[src/rtl/mdu_pkg.sv]
// mdu_pkg: shared definitions for the MDU issue controller.
//   - MD op codes as carried on the E-stage op bus
//   - default MULT/DIV latencies and counter width
//   - controller state encoding
//   - op classification helpers
package mdu_pkg;

  localparam logic [3:0] MD_NONE  = 4'd0;
  localparam logic [3:0] MD_MULT  = 4'd1;
  localparam logic [3:0] MD_MULTU = 4'd2;
  localparam logic [3:0] MD_DIV   = 4'd3;
  localparam logic [3:0] MD_DIVU  = 4'd4;
  localparam logic [3:0] MD_MFHI  = 4'd5;
  localparam logic [3:0] MD_MFLO  = 4'd6;
  localparam logic [3:0] MD_MTHI  = 4'd7;
  localparam logic [3:0] MD_MTLO  = 4'd8;

  localparam int MULT_CYCLES_DEF = 5;
  localparam int DIV_CYCLES_DEF  = 10;
  localparam int CNT_W_DEF       = 4;

  typedef enum logic [0:0] {
    ST_IDLE = 1'b0,
    ST_RUN  = 1'b1
  } md_state_e;

  // True for the ops that occupy the MDU datapath (MULT, MULTU, DIV, DIVU).
  function automatic logic is_md_start(input logic [3:0] op);
    return (op >= MD_MULT) && (op <= MD_DIVU);
  endfunction

  // True for the multiply flavours; everything else that starts is a divide.
  function automatic logic is_md_mult(input logic [3:0] op);
    return (op == MD_MULT) || (op == MD_MULTU);
  endfunction

endpackage

[src/rtl/mdu_latency_counter.sv]
// mdu_latency_counter: loadable down-counter timing an MDU operation.
// Ports:
//   clk, reset  clock and asynchronous active-high reset (clears the count)
//   load        load 'value' this cycle (takes priority over en)
//   value       latency to load
//   en          decrement by one (saturates at zero)
//   last        count equals one: final cycle of the operation
module mdu_latency_counter #(
  parameter int CNT_W = 4
) (
  input  logic             clk,
  input  logic             reset,
  input  logic             load,
  input  logic [CNT_W-1:0] value,
  input  logic             en,
  output logic             last
);

  logic [CNT_W-1:0] cnt_q;
  logic [CNT_W-1:0] cnt_d;

  // Next count: load wins, otherwise decrement while enabled and nonzero.
  always_comb begin
    cnt_d = cnt_q;
    if (load) begin
      cnt_d = value;
    end else if (en && (cnt_q != {CNT_W{1'b0}})) begin
      cnt_d = cnt_q - {{(CNT_W-1){1'b0}}, 1'b1};
    end else begin
      cnt_d = cnt_q;
    end
  end

  // Count register.
  always_ff @(posedge clk or posedge reset) begin
    if (reset) begin
      cnt_q <= {CNT_W{1'b0}};
    end else begin
      cnt_q <= cnt_d;
    end
  end

  assign last = (cnt_q == {{(CNT_W-1){1'b0}}, 1'b1});

endmodule

[src/rtl/mdu_issue_ctrl.sv]
// mdu_issue_ctrl: issue/sequencing controller for the multiply-divide unit.
// Accepts E-stage MD ops, pulses the MDU start, times MULT/DIV latency,
// pulses the HI/LO commit, drives the D-stage stall and the MTHI/MTLO
// write strobes. Flushed E-stage ops never issue.
// Ports:
//   clk, reset            clock, asynchronous active-high reset
//   i_Op, i_Valid         E-stage MD op code and validity
//   i_Flush               exception/interrupt: E-stage op must not act
//   i_DIsMd               D-stage instruction is an MD op
//   o_Start, o_StartMode  start pulse and op code (1-4) for the MDU
//   o_Busy, o_Stall       MDU occupied, stall request to D stage
//   o_HiLoWe              commit MDU result to HI/LO
//   o_HiWe, o_LoWe        MTHI / MTLO write strobes
module mdu_issue_ctrl
  import mdu_pkg::*;
#(
  parameter int MULT_CYCLES = MULT_CYCLES_DEF,
  parameter int DIV_CYCLES  = DIV_CYCLES_DEF,
  parameter int CNT_W       = CNT_W_DEF
) (
  input  logic       clk,
  input  logic       reset,
  input  logic [3:0] i_Op,
  input  logic       i_Valid,
  input  logic       i_Flush,
  input  logic       i_DIsMd,
  output logic       o_Start,
  output logic [3:0] o_StartMode,
  output logic       o_Busy,
  output logic       o_Stall,
  output logic       o_HiLoWe,
  output logic       o_HiWe,
  output logic       o_LoWe
);

  localparam logic [CNT_W-1:0] MULT_LAT = CNT_W'(MULT_CYCLES);
  localparam logic [CNT_W-1:0] DIV_LAT  = CNT_W'(DIV_CYCLES);

  md_state_e        st_q;
  md_state_e        st_d;
  logic             blank_q;   // high through reset and the first cycle after it
  logic             blank_d;
  logic             act;
  logic             accept;    // E-stage op may take effect (IDLE, valid, not flushed)
  logic             iss;
  logic             running;
  logic             cnt_load;
  logic [CNT_W-1:0] cnt_value;
  logic             cnt_last;

  // Outputs stay quiet while reset is high (async) and for one cycle after.
  assign act = ~reset & ~blank_q;

  // Next-state, counter control and output decode.
  always_comb begin
    st_d        = st_q;
    blank_d     = 1'b0;
    accept      = 1'b0;
    iss         = 1'b0;
    running     = 1'b0;
    cnt_load    = 1'b0;
    cnt_value   = {CNT_W{1'b0}};
    o_Start     = 1'b0;
    o_StartMode = 4'd0;
    o_Busy      = 1'b0;
    o_Stall     = 1'b0;
    o_HiLoWe    = 1'b0;
    o_HiWe      = 1'b0;
    o_LoWe      = 1'b0;
    if (act) begin
      case (st_q)
        ST_IDLE: begin
          accept = i_Valid & ~i_Flush;
          iss    = accept & is_md_start(i_Op);
          if (iss) begin
            st_d      = ST_RUN;
            cnt_load  = 1'b1;
            cnt_value = is_md_mult(i_Op) ? MULT_LAT : DIV_LAT;
          end else begin
            st_d = ST_IDLE;
          end
        end
        ST_RUN: begin
          // E-stage ops are ignored here; a flush cannot cancel a committed op.
          running = 1'b1;
          if (cnt_last) begin
            st_d = ST_IDLE;
          end else begin
            st_d = ST_RUN;
          end
        end
        default: begin
          st_d = ST_IDLE;
        end
      endcase
    end else begin
      st_d = ST_IDLE;
    end
    o_Start     = iss;
    o_StartMode = iss ? i_Op : 4'd0;
    o_Busy      = iss | running;
    o_Stall     = i_DIsMd & (iss | running);
    o_HiLoWe    = running & cnt_last;
    o_HiWe      = accept & (i_Op == MD_MTHI);
    o_LoWe      = accept & (i_Op == MD_MTLO);
  end

  // State and post-reset blanking registers.
  always_ff @(posedge clk or posedge reset) begin
    if (reset) begin
      st_q    <= ST_IDLE;
      blank_q <= 1'b1;
    end else begin
      st_q    <= st_d;
      blank_q <= blank_d;
    end
  end

  mdu_latency_counter #(
    .CNT_W (CNT_W)
  ) u_cnt (
    .clk   (clk),
    .reset (reset),
    .load  (cnt_load),
    .value (cnt_value),
    .en    (running),
    .last  (cnt_last)
  );

endmodule

[config.mk]
export PLATFORM = ihp-sg13g2
export DESIGN_NAME = mdu_issue_ctrl
export DESIGN_NICKNAME = d
export VERILOG_FILES = /design/src/rtl/mdu_pkg.sv /design/src/rtl/mdu_latency_counter.sv /design/src/rtl/mdu_issue_ctrl.sv
export SDC_FILE = /design/constraint.sdc
export NUM_CORES = 1
export LEC_CHECK = 0
export BUFFER_PORTS_ARGS = -buffer_cell sg13g2_buf_2
export CORE_AREA = 20 20 83 86
export CTS_CLUSTER_DIAMETER = 120
export CTS_CLUSTER_SIZE = 6
export DETAILED_ROUTE_END_ITERATION = 10
export DIE_AREA = 0 0 103 106
export GPL_TIMING_DRIVEN = 0
export HOLD_SLACK_MARGIN = 0.12
export SLEW_MARGIN = 5
export SYNTH_ARGS = -nofsm -noshare
export SYNTH_HDL_FRONTEND = slang
export SYNTH_SLANG_ARGS = --single-unit
[constraint.sdc]
create_clock -name clk -period 1.2 [get_ports clk]
set_input_delay 0.06 -clock clk [delete_from_list [all_inputs] [get_ports clk]]
set_output_delay 0.06 -clock clk [all_outputs]
set_load 0.02 [all_outputs]
==> results.md, run 1 <==
* Max Clock Freq at 0.8940 GHz
* Nets at 100
* Vias/cell at 5.674
* Synth Register Bits at 6
* Sequential area share after synthesis at 33.75%
* Most frequent cells in the layout: 20 x buf_2, 7 x inv_1, 6 x dfrbpq_1
* Final max-slew violation count at 0
* Die H at 106 um
* First-iteration detailed-routing DRC count at 69
* RSZ-0062 raised after global routing: no
* Global-route usage over all layers at 2.697%
* Cells after synthesis at 66
* Area Overhead vs Synth at 24.17%
* VDD IR-drop max at 3.867 mV
* Pwr dens at 428.0 nW/um^2
* Crit path time final at 1.119 ns
* Diodes inserted at 0
* Worst setup path start: blank_q$_DFF_PP1_
* Hold path cells at 4
* Die area at 10,920 um^2
* Hold Violations, Final at 0
* FP Rows at 16
* Syn nets at 75
* Die width at 103 um
* Tcrit/Tclk final at 93.21%
* Layout cell share with drive strength beyond 1 at 30.34%
* Worst-margin pin slew at 0.2334 ns
* Cells on worst reg2reg path at 5
* Syn_area_per_cell at 13.20 um^2
* Max-fanout violation count at 0
* DP Worst Slack at 0.1493 ns
* Vias after detailed routing at 505
* Critical Path AT at 1.14 ns
* Total negative setup slack at 0 ns
* Clk Latency, worst-skew pair at 0.14 ns
* Final wirelength at 1971 um
* CTS Sinks at 6
* Starting density of the core at 23.08%
* WS Path Type: flip-flop to flip-flop
* Max cap viols at 0
* First-pass GRT wire length at 3088 um
* Total Power at 462.9 uW
* Commonest non-fill, non-tap cell in the layout: buf_2
* Worst hold start: i_Op[3]
* Worst reg2reg path startpoint: blank_q$_DFF_PP1_
* # DRC at 0
* # Taps at 0
* Core Box Area at 3774 um^2
* Status: finished, final reports clean
* Worst setup SP type: flip-flop
* Drt first pass iters at 4
* Clk_skew at 0.001690 ns
* IO Port Bufs at 17
* Post-Syn Area at 870.9 um^2
* CP Capture Type: flip-flop
* Top Ports at 19
* Final number of setup-violating endpoints at 0
* CP Data Required Time at 1.22 ns
* Initial antenna violation count at 0
* Worst setup margin at 0.08148 ns
* Hold Crit Class: input port to flip-flop
* Clock transition at the registers of the reported paths at 0.04 ns
* Vias in the first global route at 487
* Rel. slew slack at 90.69%
* Synth warnings at 1
* Clock tree from TritonCTS: done
* Post-detail-place hpwl at 1623 um
* Antenna viol nets, final at 0
* Total CTS buffers at 3
* Grt ovf at 0
* Number of library cell types mapped by synthesis at 28
* Root Driver: buf_2
* Routability cong. at 0.5021
* DR WL/cell at 22.15 um
* Largest net degree at the start of global routing at 9
* Clock Path Buffers at 2
* P_leak at 171.2 nW
* Max FO, Critical Path at 6
* H-tree lvl count at 1
[Yosys cell counts (all sizes together)]
cell type / instances / share of area [%]
a21o: 3 / 4.4
a21oi: 4 / 4.2
a221oi: 3 / 5.0
a22oi: 1 / 1.2
and2: 4 / 4.2
and3: 1 / 1.5
and4: 3 / 5.2
buf: 2 / 1.7
dfrbpq: 6 / 34
inv: 8 / 5.0
nand2: 5 / 4.6
nand3b: 1 / 1.5
nand4: 1 / 1.3
nor2: 6 / 5.4
nor2b: 2 / 2.5
nor3: 5 / 5.2
nor4: 1 / 1.3
o21ai: 2 / 2.1
or2: 2 / 2.1
or3: 1 / 1.5
or4: 1 / 1.7
tiehi: 1 / 0.83
tielo: 1 / 0.83
xnor2: 2 / 3.3
[through the flow]
stage               util [%]  hold WS [ns]  std cells  instance area, um^2
floorplan                  -        0.1845         66                870.9
global placement       27.16        0.3202         83                 1025
detailed placement     27.16        0.3243         83                 1025
CTS                    27.93        0.2002         86                 1054
global route           28.65        0.2114         89                 1081
finish                 28.65        0.2034         89                 1081
[critical path, cell delays in order (launching register included)]
cell	delay [ns]
dfrbpq_1	0.18
nor2b_2	0.12
buf_1	0.11
and4_2	0.24
a221oi_1	0.12
or4_1	0.22
[registers in the layout (all words and copies together) (netlist names)]
signal / count
blank_q: 1
st_q: 1
u_cnt.cnt_q: 4
[per-layer routing]
metal | GRT usage [%] | routed length (um) | up-vias | part of all wire, %
Metal5 | 0 | 0 | - | 0
Metal4 | 0 | 52 | 0 | 2.6
Metal1 | - | - | 279 | -
Metal2 | 8.092 | 1252 | 217 | 64
Metal3 | 3.423 | 666 | 9 | 34
[cells by family after synthesis]
family	share of synthesized area, %
flops	33.75
simple gates	37.71
other cells	1.667
compound gates	16.87
xor+xnor	3.333
buf+inv	6.667
[path summary, 6_finish.rpt]
check / endpoint / slack [ns]
setup / recovery: u_cnt.cnt_q[1]$_DFFE_PP0P_ / 0.08
hold / removal: u_cnt.cnt_q[2]$_DFFE_PP0P_ / 0.20
setup reg to reg: u_cnt.cnt_q[1]$_DFFE_PP0P_ / 0.08
hold reg to reg: u_cnt.cnt_q[0]$_DFFE_PP0P_ / 0.37
max in group asynchronous: u_cnt.cnt_q[0]$_DFFE_PP0P_ / 0.92
min in group asynchronous: u_cnt.cnt_q[1]$_DFFE_PP0P_ / 0.26
[where the power goes]
group,internal [mW],switching [mW],total [mW]
combinational,0.0347,0.0400,0.0747
sequential,0.286,0.0140,0.300
clock,0.0489,0.0394,0.0884
[what timing repair did]
item                                    CTS  global route
endpoints found under the setup margin    1             2
setup buffers                             0             3
pin swaps                                 0             1
hold buffers                              0             0
cloned                                    0             0
gates resized for setup                   1             2
[final cells by class]
cell class / count / area, um^2
multi-input combinational: 48 / 509.8
fill: 263 / 2693
clock buffer: 3 / 27.22
inverter: 8 / 45.36
buffer: 2 / 14.52
tie: 2 / 14.52
sequential: 6 / 293.9
timing repair buffer: 20 / 176.0
(Power assumes the default switching activity.)
==> run 2: changes to the inputs <==
CTS_BUF_LIST = sg13g2_buf_4   (was default)
==> run 2 against run 1 <==
Critical path depth unchanged. Register-to-register slack about the same. Clock-buffer cell count unchanged. Critical endpoint unchanged. Non-clock buffer count unchanged.
==> results.md, run 2 (same netlist as run 1, synthesis figures left out) <==
* Largest stage delay on the critical path at 0.24 ns (about the same)
* Tcrit/Tclk final at 93.67% (was 93.21%)
* Reg2reg setup slack at 0.08 ns (about the same)
* Die H at 106 um (unchanged)
* CTS Sinks at 6 (unchanged)
* Hold path cells at 4 (unchanged)
* Worst setup path start: blank_q$_DFF_PP1_ (unchanged)
* Vias/cell at 5.629 (was 5.674)
* Diodes inserted at 0 (unchanged)
* Critical path destination: u_cnt.cnt_q[1]$_DFFE_PP0P_ (unchanged)
* Max cap viols at 0 (unchanged)
* Largest registers: u_cnt.cnt_q: 4 flops, blank_q: 1 flops, st_q: 1 flops (unchanged)
* Worst reg2reg path startpoint: blank_q$_DFF_PP1_ (unchanged)
* CTS Hold Bufs at 0 (unchanged)
* Clk Latency, worst-skew pair at 0.16 ns (was 0.14 ns)
* CP max-delay cell: and4_2 (unchanged)
* Final max-slew violation count at 0 (unchanged)
* Worst path bufs/invs at 1 (unchanged)
* Initial antenna violation count at 0 (unchanged)
* Die width at 103 um (unchanged)
* First-pass GRT wire length at 3067 um (was 3088 um)
* Max FO, Critical Path at 6 (unchanged)
* Cells on worst reg2reg path at 5 (unchanged)
* Core Box Area at 3774 um^2 (unchanged)
* VDD IR-drop max at 3.176 mV (was 3.867 mV)
* Vias after detailed routing at 501 (was 505)
* Max FFs per register at 4 (unchanged)
* Status: finished, final reports clean (unchanged)
* Critical Path AT at 1.16 ns (was 1.14 ns)
* Total CTS buffers at 3 (unchanged)
* Die area at 10,920 um^2 (unchanged)
* Rel. slew slack at 90.66% (was 90.69%)
* Vias in the first global route at 484 (was 487)
* CP Data Required Time at 1.24 ns (was 1.22 ns)
* CP top delay family: simple AND/OR/NAND/NOR gates (unchanged)
* Layout cell share with drive strength beyond 1 at 30.34% (unchanged)
* Total negative setup slack at 0 ns (unchanged)
* Starting density of the core at 23.08% (unchanged)
* Largest net degree at the start of global routing at 9 (unchanged)
* Wire length on Metal4 at 20 um (was 52 um)
* Crit. path cell count at 5 (unchanged)
* Clock transition at the registers of the reported paths at 0.03 ns (was 0.04 ns)
* # Taps at 0 (unchanged)
* P_leak at 170.1 nW (was 171.2 nW)
* Min Hold Slack at 0.1876 ns (was 0.2034 ns)
* FP Rows at 16 (unchanged)
* Worst setup margin at 0.07601 ns (was 0.08148 ns)
* Worst-margin pin slew at 0.2343 ns (was 0.2334 ns)
* Top Ports at 19 (unchanged)
* Global-route usage over all layers at 2.678% (was 2.697%)
* WS Path Type: flip-flop to flip-flop (unchanged)
* Routability cong. at 0.5021 (unchanged)
* Metal2 wire length at 1288 um (was 1252 um)
* Most frequent cells in the layout: 17 x buf_2, 7 x inv_1, 6 x dfrbpq_1 (was 20 x buf_2, 7 x inv_1, 6 x dfrbpq_1)
* Commonest non-fill, non-tap cell in the layout: buf_2 (unchanged)
* Hold Violations, Final at 0 (unchanged)
* Clock tree from TritonCTS: done (unchanged)
* Placed insts at 83 (unchanged)
* Grt ovf at 0 (unchanged)
* Drt first pass iters at 4 (unchanged)
* Crit path time final at 1.124 ns (was 1.119 ns)
* Max Clock Freq at 0.8897 GHz (was 0.8940 GHz)
* Worst setup SP type: flip-flop (unchanged)
* RR Endpoint: u_cnt.cnt_q[1]$_DFFE_PP0P_ (unchanged)
* DR WL/cell at 22.07 um (was 22.15 um)
* Post-detail-place hpwl at 1623 um (unchanged)
* Nets at 100 (unchanged)
* Final number of setup-violating endpoints at 0 (unchanged)
* Pwr dens at 464.9 nW/um^2 (was 428.0 nW/um^2)
* Hold Crit Class: input port to flip-flop (unchanged)
* # DRC at 0 (unchanged)
* Metal3 WL at 655 um (was 666 um)
* Biggest register: u_cnt.cnt_q (unchanged)
* IO Port Bufs at 17 (unchanged)
* DP Worst Slack at 0.1493 ns (unchanged)
* Clock Path Buffers at 2 (unchanged)
* First-iteration detailed-routing DRC count at 58 (was 69)
* H-tree lvl count at 1 (unchanged)
* Area Overhead vs Synth at 26.04% (was 24.17%)
* Filler instances at 264 (was 263)
* Clk_skew at 0.00005980 ns (was 0.001690 ns)
* Root Driver: buf_4 (was buf_2)
* Final wirelength at 1964 um (was 1971 um)
* Final Instance Count excl. Fillers at 89 (unchanged)
* Antenna viol nets, final at 0 (unchanged)
* CP Cell Sequence: nor2b_2 > buf_1 > and4_2 > a221oi_1 > or4_1 (unchanged)
* RSZ-0062 raised after global routing: no (unchanged)
* Max-fanout violation count at 0 (unchanged)
* CP Capture Type: flip-flop (unchanged)
## run 2: cell types whose count changed in the layout (fill, tap and decap cells not counted)
cell | previous run | this run
buf_2 | 20 | 17
buf_4 | 0 | 3
## run 2: power breakdown
part	total, mW	switching, mW	internal (mW)
Sequential	0.300	0.0139	0.286
Clock	0.135	0.0443	0.0909
Combinational	0.0749	0.0402	0.0347
## run 2: per-layer routing
| layer | vias up | part of all wire (%) | track usage, % |
|---|---|---|---|
| Metal1 | 277 | - | - |
| Metal2 | 219 | 66 | 8.000 |
| Metal3 | 5 | 33 | 3.423 |
| Metal4 | 0 | 1.0 | 0 |
| Metal5 | - | 0 | 0 |
## run 2: worst min path at each step
stage,start,end,slack (ns)
floorplan,i_Op[0],o_StartMode[2],0.18
global placement,i_DIsMd,o_Stall,0.32
detailed placement,i_DIsMd,o_Stall,0.32
CTS,i_Op[3],u_cnt.cnt_q[2]$_DFFE_PP0P_,0.18
global route,i_Op[3],u_cnt.cnt_q[2]$_DFFE_PP0P_,0.20
finish,i_Op[3],u_cnt.cnt_q[2]$_DFFE_PP0P_,0.19
## run 2: what timing repair did
action / CTS / global route
gates resized for setup: 1 / 2
setup endpoints to repair: 2 / 2
setup buffers: 0 / 3
pin swaps: 0 / 1
## run 2: cell type report
cell class / instances / area (um^2) / area share [%]
multi-input cells: 48 / 509.8 / 46.45
flip-flops and latches: 6 / 293.9 / 26.78
repair buffers: 20 / 176.0 / 16.03
inverters: 8 / 45.36 / 4.132
clock buffers: 3 / 43.55 / 3.967
plain buffers: 2 / 14.52 / 1.322
tie cells: 2 / 14.52 / 1.322
## run 2: worst reg2reg max path, stage delays in order (launching register included)
cell and delay (ns):
dfrbpq_1 0.18, nor2b_2 0.13, buf_1 0.11, and4_2 0.24, a221oi_1 0.12, or4_1 0.22
## run 2: per-stage QoR
step / area, um^2 / power [mW] / utilization [%]
5_1_grt: 1098 / 0.5339 / 29.09
6_report: 1098 / 0.5103 / 29.09
3_3_place_gp: 1025 / 0.3716 / 27.16
4_1_cts: 1071 / 0.5121 / 28.37
3_5_place_dp: 1025 / 0.3744 / 27.16
2_1_floorplan: 870.9 / 0.3473 / -
==> run 3: changes to the inputs <==
SETUP_SLACK_MARGIN = 0.5   (was default)
==> run 3 against run 2 <==
Core utilization up 8.4 points. Sequential share of layout area decreased by 5.5 points. Global-route usage grew 0.27 points. Non-clock buffer count rose by 18. Wire length up 12%. Critical path depth is the same. Highest routed layer unchanged.
==> results.md, run 3 (same netlist as run 1, synthesis figures left out) <==
* # Taps at 0 (unchanged)
* Worst-margin pin slew at 0.2241 ns (was 0.2343 ns)
* Final wirelength at 2200 um (was 1964 um)
* Total CTS buffers at 3 (unchanged)
* CP Cell Sequence: nor2b_2 > buf_2 > and4_2 > and3_2 > buf_8 (was nor2b_2 > buf_1 > and4_2 > a221oi_1 > or4_1)
* Grt ovf at 0 (unchanged)
* Biggest register: u_cnt.cnt_q (unchanged)
* Worst setup SP type: flip-flop (unchanged)
* CP top delay family: simple AND/OR/NAND/NOR gates (unchanged)
* Max-fanout violation count at 0 (unchanged)
* Max Clock Freq at 0.9640 GHz (was 0.8897 GHz)
* First-iteration detailed-routing DRC count at 44 (was 58)
* Max FO, Critical Path at 4 (was 6)
* IO Port Bufs at 17 (unchanged)
* Final max-slew violation count at 0 (unchanged)
* P_leak at 154.6 nW (was 170.1 nW)
* Clk_skew at 0.0005649 ns (was 0.00005980 ns)
* Reg2reg setup slack at 0.18 ns (was 0.08 ns)
* Total negative setup slack at 0 ns (unchanged)
* Die width at 103 um (unchanged)
* Tcrit/Tclk final at 86.44% (was 93.67%)
* Die H at 106 um (unchanged)
* CP Data Required Time at 1.14 ns (was 1.24 ns)
* DR WL/cell at 20.56 um (was 22.07 um)
* Largest stage delay on the critical path at 0.20 ns (was 0.24 ns)
* Placed inst area at 1060 um^2 (was 1025 um^2)
* Root Driver: buf_4 (unchanged)
* WS Path Type: flip-flop to output port (was flip-flop to flip-flop)
* Rel. slew slack at 91.06% (was 90.66%)
* Global-route usage over all layers at 2.948% (was 2.678%)
* Die area at 10,920 um^2 (unchanged)
* Drt first pass iters at 4 (unchanged)
* CTS Hold Bufs at 0 (unchanged)
* Diodes inserted at 0 (unchanged)
* Vias/cell at 5.308 (was 5.629)
* Vias in the first global route at 569 (was 484)
* CP max-delay cell: and4_2 (unchanged)
* Routability cong. at 0.4869 (was 0.5021)
* Max cap viols at 0 (unchanged)
* Antenna viol nets, final at 0 (unchanged)
* Clock Path Buffers at 2 (unchanged)
* Largest net degree at the start of global routing at 9 (unchanged)
* Clk Latency, worst-skew pair at 0.16 ns (about the same)
* Final Cell Area at 1415 um^2 (was 1098 um^2)
* Initial antenna violation count at 0 (unchanged)
* RSZ-0062 raised after global routing: yes (was no)
* CTS Sinks at 6 (unchanged)
* Most frequent cells in the layout: 18 x buf_1, 13 x buf_2, 8 x buf_8 (was 17 x buf_2, 7 x inv_1, 6 x dfrbpq_1)
* Worst path bufs/invs at 2 (was 1)
* First-pass GRT wire length at 3477 um (was 3067 um)
* Metal2 wire length at 1250 um (was 1288 um)
* Area Overhead vs Synth at 62.50% (was 26.04%)
* Status: finished, final reports clean (unchanged)
* Hold Violations, Final at 0 (unchanged)
* Fin util at 37.50% (was 29.09%)
* Layout cell share with drive strength beyond 1 at 44.86% (was 30.34%)
* Filler instances at 263 (was 264)
* Final number of setup-violating endpoints at 0 (unchanged)
* Starting density of the core at 23.08% (unchanged)
* VDD IR-drop max at 0.9641 mV (was 3.176 mV)
* Vias after detailed routing at 568 (was 501)
* Clock transition at the registers of the reported paths at 0.03 ns (about the same)
* Post-detail-place hpwl at 1616 um (was 1623 um)
* Core Box Area at 3774 um^2 (unchanged)
* Nets at 118 (was 100)
* Top Ports at 19 (unchanged)
* Wire length on Metal4 at 43 um (was 20 um)
* Clock tree from TritonCTS: done (unchanged)
* H-tree lvl count at 1 (unchanged)
* Max FFs per register at 4 (unchanged)
* Crit path time final at 1.037 ns (was 1.124 ns)
* Critical Path AT at 0.98 ns (was 1.16 ns)
* Total Power at 532.5 uW (was 510.3 uW)
* FP Rows at 16 (unchanged)
* Hold Crit Class: input port to flip-flop (unchanged)
* Commonest non-fill, non-tap cell in the layout: buf_1 (was buf_2)
* Pwr dens at 376.3 nW/um^2 (was 464.9 nW/um^2)
* Metal3 WL at 906 um (was 655 um)
* Largest registers: u_cnt.cnt_q: 4 flops, blank_q: 1 flops, st_q: 1 flops (unchanged)
* # DRC at 0 (unchanged)
* CP Capture Type: output port (was flip-flop)
-- run 3: cell count changes in the layout (fill, tap and decap cells not counted), moves of 3 or more --
cell / previous run / this run
buf_2: 17 / 13
dfrbpq_1: 6 / 2
buf_1: 5 / 18
dfrbpq_2: 0 / 4
buf_8: 0 / 8
and2_1: 4 / 1
and2_2: 0 / 3
-- run 3: metrics by stage --
stage	setup slack (ns)	std cells	hold WS (ns)
2_1_floorplan	0.3263	66	0.1574
3_3_place_gp	0.1899	83	0.3334
3_5_place_dp	0.1676	83	0.3328
4_1_cts	0.1557	97	0.1845
5_1_grt	0.08994	107	0.2144
6_report	0.1627	107	0.1811
-- run 3: final timing paths --
kind / start / cells past startpoint / end
max in group asynchronous: reset / 2 / blank_q$_DFF_PP1_
hold / removal: i_Op[3] / 4 / u_cnt.cnt_q[2]$_DFFE_PP0P_
min in group asynchronous: reset / 2 / u_cnt.cnt_q[2]$_DFFE_PP0P_
setup reg to reg: blank_q$_DFF_PP1_ / 7 / u_cnt.cnt_q[3]$_DFFE_PP0P_
setup / recovery: blank_q$_DFF_PP1_ / 5 / o_LoWe
hold reg to reg: u_cnt.cnt_q[2]$_DFFE_PP0P_ / 2 / u_cnt.cnt_q[2]$_DFFE_PP0P_
-- run 3: power breakdown --
| part | total, mW | switching [mW] | internal [mW] |
|---|---|---|---|
| Clock | 0.138 | 0.0472 | 0.0909 |
| Sequential | 0.304 | 0.0153 | 0.288 |
| Combinational | 0.0906 | 0.0455 | 0.0452 |
| Total | 0.533 | 0.108 | 0.424 |
-- run 3: timing repair --
item,in CTS,in global routing
resized for setup,10,13
cloned,0,0
pin swaps,3,5
setup endpoints to repair,14,14
setup buffers,11,10
-- run 3: area by class of cell --
type | count | area (um^2) | area share [%]
Sequential cell | 6 | 301.2 | 21.28
Multi-Input combinational cell | 48 | 553.4 | 39.10
Inverter | 8 | 50.80 | 3.590
Timing Repair Buffer | 38 | 430.0 | 30.38
Buffer | 2 | 21.77 | 1.538
Tie cell | 2 | 14.52 | 1.026
Clock buffer | 3 | 43.55 | 3.077
-- run 3: metal layers --
layer,up-vias,part of all wire (%),GRT usage [%]
Metal3,8,41,4.279
Metal4,0,2.0,0
Metal2,247,57,8.092
Metal1,313,-,-
Metal5,-,0,0
-- run 3: worst reg2reg max path, stage by stage, from the launching register on --
cell and delay [ns]:
dfrbpq_1 0.18, nor2b_2 0.12, buf_2 0.09, and4_2 0.20
buf_8 0.10, buf_8 0.06, a21oi_2 0.04, or3_1 0.12
